**src/rtl/uart_pkg.sv**
```systemverilog
// Shared register offsets, STATUS bit positions and FSM state types for the bus UART.
package uart_pkg;

  localparam logic [1:0] REG_DATA   = 2'd0;
  localparam logic [1:0] REG_STATUS = 2'd1;
  localparam logic [1:0] REG_DIV    = 2'd2;

  localparam int ST_TX_FULL  = 0;
  localparam int ST_TX_EMPTY = 1;
  localparam int ST_RX_VALID = 2;
  localparam int ST_RX_OVR   = 3;
  localparam int ST_RX_FERR  = 4;

  localparam logic [15:0] MIN_DIV = 16'd4;

  typedef enum logic [1:0] {TX_IDLE, TX_START, TX_DATA, TX_STOP} tx_state_e;
  typedef enum logic [1:0] {RX_IDLE, RX_START, RX_DATA, RX_STOP} rx_state_e;

endpackage

```
**src/rtl/uart_bus_resp_fifo.sv**
```systemverilog
// First-word-fall-through synchronous FIFO; push to full and pop from empty are ignored.
module sync_fifo #(
  parameter int WIDTH = 8,
  parameter int DEPTH = 16
) (
  input  logic             i_clk,
  input  logic             i_rst,
  input  logic             i_push,
  input  logic [WIDTH-1:0] i_dat,
  input  logic             i_pop,
  output logic [WIDTH-1:0] o_dat,
  output logic             o_full,
  output logic             o_empty
);

  localparam int AW = $clog2(DEPTH);

  logic [WIDTH-1:0] mem_q [DEPTH];
  logic [AW-1:0]    wr_ptr_q, wr_ptr_d;
  logic [AW-1:0]    rd_ptr_q, rd_ptr_d;
  logic [AW:0]      count_q, count_d;
  logic             do_push, do_pop;

  assign o_full  = (count_q == (AW+1)'(DEPTH));
  assign o_empty = (count_q == '0);
  assign o_dat   = mem_q[rd_ptr_q];

  always_comb begin
    do_push  = i_push && !o_full;
    do_pop   = i_pop && !o_empty;
    wr_ptr_d = do_push ? wr_ptr_q + 1'b1 : wr_ptr_q;
    rd_ptr_d = do_pop ? rd_ptr_q + 1'b1 : rd_ptr_q;
    count_d  = count_q;
    if (do_push && !do_pop) count_d = count_q + 1'b1;
    else if (do_pop && !do_push) count_d = count_q - 1'b1;
  end

  always_ff @(posedge i_clk) begin
    if (i_rst) begin
      wr_ptr_q <= '0;
      rd_ptr_q <= '0;
      count_q  <= '0;
    end else begin
      wr_ptr_q <= wr_ptr_d;
      rd_ptr_q <= rd_ptr_d;
      count_q  <= count_d;
    end
  end

  always_ff @(posedge i_clk) begin
    if (do_push) mem_q[wr_ptr_q] <= i_dat;
  end

endmodule

```
**src/rtl/uart_bus_resp.sv**
```systemverilog
// Bus target exposing an 8N1 UART: DATA/STATUS/DIVISOR registers, one-cycle ack on every access.
//
// state     | meaning
// IDLE      | TX: waiting for a queued byte / RX: waiting for a 1->0 on the line
// START     | start bit (RX samples it at divisor/2 to reject glitches)
// DATA      | eight data bits, LSB first
// STOP      | stop bit; RX pushes or flags the frame here
module uart_bus_resp
  import uart_pkg::*;
#(
  parameter int CLK_HZ     = 25000000,
  parameter int BAUD       = 115200,
  parameter int FIFO_DEPTH = 16
) (
  input  logic        i_clk,
  input  logic        i_rst,
  input  logic [31:0] i_addr,
  input  logic [31:0] i_dat_w,
  input  logic [3:0]  i_we,
  input  logic        i_stb,
  output logic [31:0] o_dat_r,
  output logic        o_ack,
  output logic        o_tx,
  input  logic        i_rx
);

  localparam logic [15:0] RST_DIV = 16'(CLK_HZ / BAUD);

  logic        ack_q, ack_d;
  logic [31:0] dat_r_q, dat_r_d;
  logic [15:0] div_q, div_d;
  logic        ovr_q, ovr_d, ferr_q, ferr_d;

  tx_state_e   tx_st_q, tx_st_d;
  logic [15:0] tx_cnt_q, tx_cnt_d;
  logic [2:0]  tx_bit_q, tx_bit_d;
  logic [7:0]  tx_sh_q, tx_sh_d;
  logic        tx_q, tx_d;

  logic        rx_meta_q, rx_sync_q, rx_prev_q;
  rx_state_e   rx_st_q, rx_st_d;
  logic [15:0] rx_cnt_q, rx_cnt_d;
  logic [2:0]  rx_bit_q, rx_bit_d;
  logic [7:0]  rx_sh_q, rx_sh_d;

  logic        tx_push, tx_pop, tx_full, tx_fempty;
  logic [7:0]  tx_head;
  logic        rx_push, rx_pop, rx_full, rx_fempty;
  logic [7:0]  rx_head;

  logic [1:0]  reg_sel;
  logic        is_rd, status_rd, ovr_set, ferr_set;
  logic [31:0] status_vec, rd_val;
  logic        unused_bits;

  assign unused_bits = ^{i_addr[31:4], i_addr[1:0], i_dat_w[31:16]};
  assign o_ack   = ack_q;
  assign o_dat_r = dat_r_q;
  assign o_tx    = tx_q;

  sync_fifo #(.WIDTH(8), .DEPTH(FIFO_DEPTH)) u_tx_fifo (
    .i_clk(i_clk), .i_rst(i_rst), .i_push(tx_push), .i_dat(i_dat_w[7:0]),
    .i_pop(tx_pop), .o_dat(tx_head), .o_full(tx_full), .o_empty(tx_fempty)
  );

  sync_fifo #(.WIDTH(8), .DEPTH(FIFO_DEPTH)) u_rx_fifo (
    .i_clk(i_clk), .i_rst(i_rst), .i_push(rx_push), .i_dat(rx_sh_q),
    .i_pop(rx_pop), .o_dat(rx_head), .o_full(rx_full), .o_empty(rx_fempty)
  );

  always_comb begin
    reg_sel   = i_addr[3:2];
    is_rd     = i_stb && (i_we == 4'b0000);
    status_rd = is_rd && (reg_sel == REG_STATUS);
    tx_push   = i_stb && (reg_sel == REG_DATA) && i_we[0];
    rx_pop    = is_rd && (reg_sel == REG_DATA) && !rx_fempty;

    status_vec              = '0;
    status_vec[ST_TX_FULL]  = tx_full;
    status_vec[ST_TX_EMPTY] = tx_fempty && (tx_st_q == TX_IDLE);
    status_vec[ST_RX_VALID] = !rx_fempty;
    status_vec[ST_RX_OVR]   = ovr_q;
    status_vec[ST_RX_FERR]  = ferr_q;

    case (reg_sel)
      REG_DATA:   rd_val = rx_fempty ? 32'h0 : {23'b0, 1'b1, rx_head};
      REG_STATUS: rd_val = status_vec;
      REG_DIV:    rd_val = {16'b0, div_q};
      default:    rd_val = 32'h0;
    endcase

    ack_d   = i_stb;
    dat_r_d = is_rd ? rd_val : 32'h0;

    div_d = div_q;
    if (i_stb && (reg_sel == REG_DIV) && (i_we[1:0] == 2'b11))
      div_d = (i_dat_w[15:0] < MIN_DIV) ? MIN_DIV : i_dat_w[15:0];
  end

  // Every TX state lasts div_q clocks; div_q is re-read at each bit boundary.
  always_comb begin
    tx_st_d  = tx_st_q;
    tx_cnt_d = tx_cnt_q;
    tx_bit_d = tx_bit_q;
    tx_sh_d  = tx_sh_q;
    tx_d     = tx_q;
    tx_pop   = 1'b0;
    case (tx_st_q)
      TX_IDLE: begin
        if (!tx_fempty) begin
          tx_pop   = 1'b1;
          tx_sh_d  = tx_head;
          tx_cnt_d = div_q - 16'd1;
          tx_st_d  = TX_START;
          tx_d     = 1'b0;
        end
      end
      TX_START: begin
        if (tx_cnt_q == '0) begin
          tx_st_d  = TX_DATA;
          tx_cnt_d = div_q - 16'd1;
          tx_bit_d = 3'd0;
          tx_d     = tx_sh_q[0];
        end else tx_cnt_d = tx_cnt_q - 16'd1;
      end
      TX_DATA: begin
        if (tx_cnt_q == '0) begin
          tx_cnt_d = div_q - 16'd1;
          if (tx_bit_q == 3'd7) begin
            tx_st_d = TX_STOP;
            tx_d    = 1'b1;
          end else begin
            tx_bit_d = tx_bit_q + 3'd1;
            tx_sh_d  = {1'b0, tx_sh_q[7:1]};
            tx_d     = tx_sh_q[1];
          end
        end else tx_cnt_d = tx_cnt_q - 16'd1;
      end
      default: begin
        if (tx_cnt_q == '0) begin
          if (!tx_fempty) begin
            tx_pop   = 1'b1;
            tx_sh_d  = tx_head;
            tx_cnt_d = div_q - 16'd1;
            tx_st_d  = TX_START;
            tx_d     = 1'b0;
          end else begin
            tx_st_d = TX_IDLE;
            tx_d    = 1'b1;
          end
        end else tx_cnt_d = tx_cnt_q - 16'd1;
      end
    endcase
  end

  // A low line after a framing error never shows a 1->0, so RX re-arms only once it goes high.
  always_comb begin
    rx_st_d  = rx_st_q;
    rx_cnt_d = rx_cnt_q;
    rx_bit_d = rx_bit_q;
    rx_sh_d  = rx_sh_q;
    rx_push  = 1'b0;
    ovr_set  = 1'b0;
    ferr_set = 1'b0;
    case (rx_st_q)
      RX_IDLE: begin
        if (rx_prev_q && !rx_sync_q) begin
          rx_st_d  = RX_START;
          rx_cnt_d = (div_q >> 1) - 16'd1;
        end
      end
      RX_START: begin
        if (rx_cnt_q == '0) begin
          if (rx_sync_q) rx_st_d = RX_IDLE;
          else begin
            rx_st_d  = RX_DATA;
            rx_cnt_d = div_q - 16'd1;
            rx_bit_d = 3'd0;
          end
        end else rx_cnt_d = rx_cnt_q - 16'd1;
      end
      RX_DATA: begin
        if (rx_cnt_q == '0) begin
          rx_sh_d  = {rx_sync_q, rx_sh_q[7:1]};
          rx_cnt_d = div_q - 16'd1;
          if (rx_bit_q == 3'd7) rx_st_d = RX_STOP;
          else rx_bit_d = rx_bit_q + 3'd1;
        end else rx_cnt_d = rx_cnt_q - 16'd1;
      end
      default: begin
        if (rx_cnt_q == '0) begin
          rx_st_d = RX_IDLE;
          if (!rx_sync_q) ferr_set = 1'b1;
          else if (rx_full) ovr_set = 1'b1;
          else rx_push = 1'b1;
        end else rx_cnt_d = rx_cnt_q - 16'd1;
      end
    endcase

    ovr_d  = (ovr_q && !status_rd) || ovr_set;
    ferr_d = (ferr_q && !status_rd) || ferr_set;
  end

  always_ff @(posedge i_clk) begin
    if (i_rst) begin
      ack_q     <= 1'b0;
      dat_r_q   <= 32'h0;
      div_q     <= RST_DIV;
      ovr_q     <= 1'b0;
      ferr_q    <= 1'b0;
      tx_st_q   <= TX_IDLE;
      tx_cnt_q  <= '0;
      tx_bit_q  <= '0;
      tx_sh_q   <= '0;
      tx_q      <= 1'b1;
      rx_meta_q <= 1'b1;
      rx_sync_q <= 1'b1;
      rx_prev_q <= 1'b1;
      rx_st_q   <= RX_IDLE;
      rx_cnt_q  <= '0;
      rx_bit_q  <= '0;
      rx_sh_q   <= '0;
    end else begin
      ack_q     <= ack_d;
      dat_r_q   <= dat_r_d;
      div_q     <= div_d;
      ovr_q     <= ovr_d;
      ferr_q    <= ferr_d;
      tx_st_q   <= tx_st_d;
      tx_cnt_q  <= tx_cnt_d;
      tx_bit_q  <= tx_bit_d;
      tx_sh_q   <= tx_sh_d;
      tx_q      <= tx_d;
      rx_meta_q <= i_rx;
      rx_sync_q <= rx_meta_q;
      rx_prev_q <= rx_sync_q;
      rx_st_q   <= rx_st_d;
      rx_cnt_q  <= rx_cnt_d;
      rx_bit_q  <= rx_bit_d;
      rx_sh_q   <= rx_sh_d;
    end
  end

endmodule

```
**config.mk**
```make
export PLATFORM = ihp-sg13g2
export DESIGN_NAME = uart_bus_resp
export DESIGN_NICKNAME = d
export VERILOG_FILES = /design/src/rtl/uart_pkg.sv /design/src/rtl/uart_bus_resp_fifo.sv /design/src/rtl/uart_bus_resp.sv
export SDC_FILE = /design/constraint.sdc
export NUM_CORES = 1
export LEC_CHECK = 0
export BUFFER_PORTS_ARGS = -buffer_cell sg13g2_buf_2
export CAP_MARGIN = 20
export CORE_MARGIN = 22
export CORE_UTILIZATION = 56
export CTS_BUF_LIST = sg13g2_buf_4
export DETAILED_ROUTE_END_ITERATION = 16
export PLACE_DENSITY = 0.79
export SLEW_MARGIN = 40
export SYNTH_ARGS = -nofsm -noshare
export SYNTH_HDL_FRONTEND = slang
export SYNTH_HIERARCHICAL = 1
export SYNTH_SLANG_ARGS = --single-unit
```
**constraint.sdc**
```tcl
create_clock -name i_clk -period 2.4 [get_ports i_clk]
set_clock_uncertainty 0.2 [all_clocks]
set_input_delay 0.72 -clock i_clk [delete_from_list [all_inputs] [get_ports i_clk]]
set_output_delay 0.72 -clock i_clk [all_outputs]
set_load 0.005 [all_outputs]
```
==> results of run 1 <==
[power breakdown]
part / switching (uW) / internal, uW
sequential: 37.1 / 8770
clock: 1640 / 1550
combinational: 412 / 210
[worst reg2reg max path: cells and delay by family, from the launching register on]
family        cells  stage delay, ps
mux               1             190
buf+inv           2             340
simple gates      8            1140
flops             1             240
[cells by family (layout without fill, tap and decap cells)]
kind of cell,after synthesis,after routing
AOI/OAI and AO/OA,278,278
xor gates and xnor gates,37,37
buffers and inverters,242,392
DFF,387,387
muxes,340,340
other,4,403
and+or+nand+nor,534,534
[final timing paths]
path	endpoint	start	slack [ps]	cells past startpoint
max	u_rx_fifo/mem_q[4][7]$_DFFE_PP_	rx_cnt_q[1]$_SDFFE_PP0P_	170	11
min	rx_sync_q$_SDFF_PP1_	rx_meta_q$_SDFF_PP1_	70	1
max reg2reg	u_rx_fifo/mem_q[4][7]$_DFFE_PP_	rx_cnt_q[1]$_SDFFE_PP0P_	170	11
min reg2reg	rx_sync_q$_SDFF_PP1_	rx_meta_q$_SDFF_PP1_	70	1
[layout by cell type, fill, tap and decap left out, types with 3 or more instances in the layout]
cell type and count:
a21o_1 11, a21oi_1 87, a21oi_2 5, a221oi_1 26, a22oi_1 58, and2_1 23, and3_1 4, and4_1 5
buf_1 152, buf_2 57, buf_4 108, dfrbpq_1 387, inv_1 57, inv_2 12, inv_4 3, mux2_1 268
mux2_2 8, mux4_1 64, nand2_1 128, nand2b_1 21, nand3_1 53, nand3b_1 14, nand4_1 17, nor2_1 100
nor2_2 4, nor2b_1 39, nor3_1 46, nor3_2 4, nor4_1 28, nor4_2 9, o21ai_1 91, or2_1 15
or3_1 6, or4_1 10, tiehi 387, tielo 16, xnor2_1 26, xor2_1 11
[registers in the layout (all words and copies together) (netlist names), 2 cells and up, named ones only]
name and count:
u_rx_fifo/rd_ptr_q 4, rx_sh_q 8, rx_st_q 2, u_tx_fifo/rd_ptr_q 4, rx_bit_q 3, u_rx_fifo/mem_q 128
rx_cnt_q 16, u_rx_fifo/wr_ptr_q 4, u_rx_fifo/count_q 5, tx_sh_q 8, tx_cnt_q 16, tx_st_q 2
u_tx_fifo/count_q 5, u_tx_fifo/mem_q 128, tx_bit_q 3, u_tx_fifo/wr_ptr_q 4, div_q 16, o_dat_r 16
[metrics by stage]
stage | util | power [uW] | std cells
2_1_floorplan | - | 9385 | 2221
3_3_place_gp | 0.6075 | 9498 | 2234
3_5_place_dp | 0.6075 | 9516 | 2234
4_1_cts | 0.6329 | 12600 | 2370
5_1_grt | 0.6333 | 12960 | 2371
6_report | 0.6333 | 12610 | 2371
[repair_timing]
action / in CTS / in global routing
cloned: 0 / 0
hold endpoints to repair: 0 / 0
gates resized for setup: 2 / 3
setup buffers: 0 / 1
endpoints found under the setup margin: 16 / 130
[per-layer routing]
metal / vias up / part of all wire / global-route usage
Metal1: 7502 / - / -
Metal2: 6838 / 0.52 / 0.2421
Metal3: 494 / 0.43 / 0.1512
Metal4: 6 / 0.047 / 0.003519
Metal5: - / 0.00062 / 0
[final cells by class]
cell class,instances,area [sq um]
inverter,34,197.8
clock buffer,97,1408
tie,403,2925
fill,3127,23900
timing repair buffer,222,1827
clock inverter,39,250.4
sequential,387,18960
multi-input combinational,1189,15700
==> run summary, run 1 <==
Status - finished, violations left
Violated checks - fanout limit
Cell variety after synth - 42
Period minus WS final - 2235 ps
Post-DRT Antenna Nets - 0
Seq cells post-synth - 387
Die width - 301.6 um
Vias - 14840
Count leader, synth - dfrbpq_1
Setup TNS - 0 ps
Post-DP Area - 39580 sq um
H-tree Lvls - 4
Initial antenna violation count - 0
Synth Flop Type - dfrbpq_1
RSZ-0062 raised after global routing - false
Top cells by area, synth - dfrbpq_1, mux2_1, mux4_1, nand2_1, buf_1
GPL Wtd Cong - 0.4701
CTS Root Cell - buf_4
Die ar. - 90970 sq um
Crit-path max FO - 8
Crit end category - flip-flop
Startpoint types - flip-flop
Post-DP HPWL - 50.70 mm
Rows - 67
Gr usage total - 0.09676
Simple-gate share of the synthesized area - 0.1307
Overflow after GRT - 0
Wire length on Metal3 - 29.29 mm
Ant. Diodes - 0
Cell Area, Synth - 37160 sq um
DP Worst Slack - 6.129 ps
Fmax - 0.4475 GHz
Sequential area share after synthesis - 0.5102
Final Cell Area - 41260 sq um
Hold WC Path Type - flip-flop to flip-flop
CTS Hold Bufs - 0
NumNets Final - 2393
Num tapcells - 0
Slowest CP cell - dfrbpq_1
List of most frequent post-synthesis cells - dfrbpq_1, mux2_1, nand2_1
Drt initial violations - 1118
Max-slew headroom - 0.8188
CP top delay family - simple AND/OR/NAND/NOR gates
IO buf count - 43
Clock transition at path regs - 50 ps
Worst skew pair latency - 480 ps
Critical path class - flip-flop to flip-flop
Crit path arrival time - 2370 ps
Via density - 6.259
Fraction of layout cells with a size suffix above 1 - 0.09321
Yosys top cell area share - 0.5102
Chip Height - 301.6 um
Largest family of logic cells by synthesized area - multiplexers
Post-synthesis instance total - 1822
DR pass1 iterations - 5
Largest net degree at the start of global routing - 17
Measured slew at the worst slew-check pin - 454.3 ps
Worst path buffer plus inverter count - 2
Hold Vio Cnt, Final - 0
# IOs - 106
Compound-Gate Fraction of Synth Area - 0.07626
Leak - 1.707 uW
Most used cell, CP - nand3_1
DRT Metal2 WL - 35.13 mm
Final setup viols - 0
DR WL/cell - 28.54 um
CTS Buf Count - 84
Mean Syn Cell Area - 20.40 sq um
Max-slew violations - 0
First-pass GRT wire length - 104.7 mm
Worst Path Required - 2540 ps
Synthesis Warnings - 5
Max incr delay on CP - 240 ps
# clock sinks - 387
CTS tree - built
Mux contribution to synthesized area - 0.2008
DRC errors left - 0
Final WS setup - 165.2 ps
Maxcap violations - 0
Synth area leader - dfrbpq_1
VDD IR max - 3.845 mV
Core Footprint - 65160 sq um
Crit path cell chain - nor4_2 -> nand3_1 -> nor3_2 -> nand3_1 -> buf_4 -> nor2_2 -> nand2b_1 -> nor3_1 -> nand2_1 -> buf_1 -> mux2_1
CTS Buffer Depth - 3
Synth-to-layout area growth - 11.03%
Worst Hold Slack - 65.42 ps
Pwr dens - 305.7 nW/um^2
Xor/xnor share of the synthesized area - 0.01445
Routed wire length - 67.67 mm
Final worst-path cycle share - 0.9312
Max-fanout violation count - 1
Number of global-route vias before repair - 15240
Routed wl Metal4 - 3.207 mm
Initial core utilization - 0.5703
Power figures use the tool's default switching activity.
==> run 2, diff against run 1 <==
--- a/config.mk
+++ b/config.mk
@@ -6,7 +6,8 @@
 export NUM_CORES = 1
 export LEC_CHECK = 0
 export BUFFER_PORTS_ARGS = -buffer_cell sg13g2_buf_2
-export CAP_MARGIN = 20
+export CAP_MARGIN = 0
+export CORE_ASPECT_RATIO = 0.75
 export CORE_MARGIN = 22
 export CORE_UTILIZATION = 56
 export CTS_BUF_LIST = sg13g2_buf_4
==> run summary, run 2 (synthesis results as in run 1) <==
Status - finished, violations left
Violated checks - fanout limit
Rows - 58
DR WL/cell - 28.93 um
Period minus WS final - 2232 ps
Metal4 Use GR - 0.002408
Core Footprint - 65140 sq um
Leak - 1.730 uW
Metal2 usage - 0.2259
Hold path startpoint - ovr_q$_SDFF_PP0_
CTS Buf Count - 81
Worst Path Required - 2530 ps
CP top delay family - simple AND/OR/NAND/NOR gates
Post-DRT Antenna Nets - 0
CTS tree - built
Measured slew at the worst slew-check pin - 491.5 ps
Drt initial violations - 950
VDD IR max - 8.176 mV
H-tree Lvls - 4
Fraction of layout cells with a size suffix above 1 - 0.09118
IO buf count - 43
NumNets Final - 2394
Post-DP HPWL - 51.57 mm
Filler cell count - 3086
Max-slew violations - 0
Worst skew pair latency - 450 ps
DRC errors left - 0
Die ar. - 91200 sq um
Max-fanout violation count - 1
Max-slew headroom - 0.8040
Critical path class - flip-flop to flip-flop
Pwr dens - 299.2 nW/um^2
Power Total - 12260 uW
Slowest CP cell - dfrbpq_1
Crit path arrival time - 2370 ps
DR pass1 iterations - 5
First-pass GRT wire length - 105.3 mm
Most frequent cells in the layout - dfrbpq_1, tiehi, mux2_1
Via density - 6.296
Crit-path max FO - 8
Critical R2R Launch - rx_cnt_q[1]$_SDFFE_PP0P_
Hold Vio Cnt, Final - 0
Final worst-path cycle share - 0.9299
Vias - 14780
Worst Hold Slack - 98.63 ps
GPL Wtd Cong - 0.5274
Max incr delay on CP - 250 ps
Metal3 Track Usage GR - 0.1618
Crit path cell chain - nor4_2 -> nand3_1 -> nor3_2 -> nand3_1 -> buf_4 -> nor2_2 -> nand2_1 -> nor3_1 -> and2_1 -> buf_4 -> mux2_1
Overflow after GRT - 0
Worst path buffer plus inverter count - 2
Die width - 341.5 um
Top flop regs - u_rx_fifo/mem_q (128), u_tx_fifo/mem_q (128)
Initial core utilization - 0.5705
CTS Buffer Depth - 3
Largest net degree at the start of global routing - 17
Startpoint types - flip-flop
Chip Height - 267.1 um
Routed wire length - 67.90 mm
Number of global-route vias before repair - 15180
Initial antenna violation count - 0
Final setup viols - 0
# IOs - 106
Synth-to-layout area growth - 10.27%
CTS Root Cell - buf_4
Gr usage total - 0.09601
Most used routing layer - Metal2
Crit. Startpoint - rx_cnt_q[1]$_SDFFE_PP0P_
Num tapcells - 0
Ant. Diodes - 0
Hold WC Path Type - flip-flop to flip-flop
# clock sinks - 387
Clock transition at path regs - 50 ps
Crit end category - flip-flop
Fmax - 0.4481 GHz
Maxcap violations - 0
## run 2: cell type report
cell class | count | area [sq um] | share of cell area
Timing Repair Buffer | 226 | 1872 | 0.04569
Clock inverter | 27 | 157.9 | 0.003852
Multi-Input combinational cell | 1189 | 15690 | 0.3829
Clock buffer | 81 | 1176 | 0.02869
Tie cell | 403 | 2925 | 0.07137
Inverter | 34 | 197.8 | 0.004826
Sequential cell | 387 | 18960 | 0.4626
## run 2: routing by layer
layer,part of all wire,up-vias,routed length (um)
Metal4,0.041,8,2809
Metal2,0.50,6805,33640
Metal1,-,7476,-
Metal3,0.46,487,31340
Metal5,0.0016,-,108
## run 2: final timing paths
kind	to	slack (ps)	cells after the start
worst min register to register	ovr_q$_SDFF_PP0_	100	2
worst max register to register	u_rx_fifo/mem_q[7][2]$_DFFE_PP_	170	11
worst min-delay path	ovr_q$_SDFF_PP0_	100	2
worst max-delay path	u_rx_fifo/mem_q[7][2]$_DFFE_PP_	170	11
## run 2: stage by stage
stage	area [sq um]	utilization	instances	TNS, ps	setup slack [ps]
2_1_floorplan	40060	-	2221	0	97.85
4_1_cts	40960	0.6288	2346	0	52.03
6_report	40980	0.6291	2347	0	168.3
3_3_place_gp	39630	0.6084	2238	0	99.85
3_5_place_dp	39630	0.6084	2238	0	71.19
5_1_grt	40980	0.6291	2347	-22.58	-14.52
## run 2: repair_timing
| item | 4_1_cts | 5_1_grt |
|---|---|---|
| setup buffers | 0 | 1 |
| hold buffers | 0 | 0 |
| gates resized for setup | 0 | 1 |
| setup endpoints to repair | 0 | 109 |
## run 2: power breakdown
group          switching, uW  total [uW]  internal (uW)
Clock                   1550        2830           1280
Sequential              36.1        8800           8770
Combinational            413         626            213
Total                   2000       12300          10300
## run 2: worst register-to-register path: cells and delay by family (launching register included)
| family | cells | stage delay [ps] |
|---|---|---|
| multiplexers | 1 | 180 |
| flip-flops | 1 | 250 |
| AND/OR/NAND/NOR | 8 | 1230 |
| buffers and inverters | 2 | 250 |
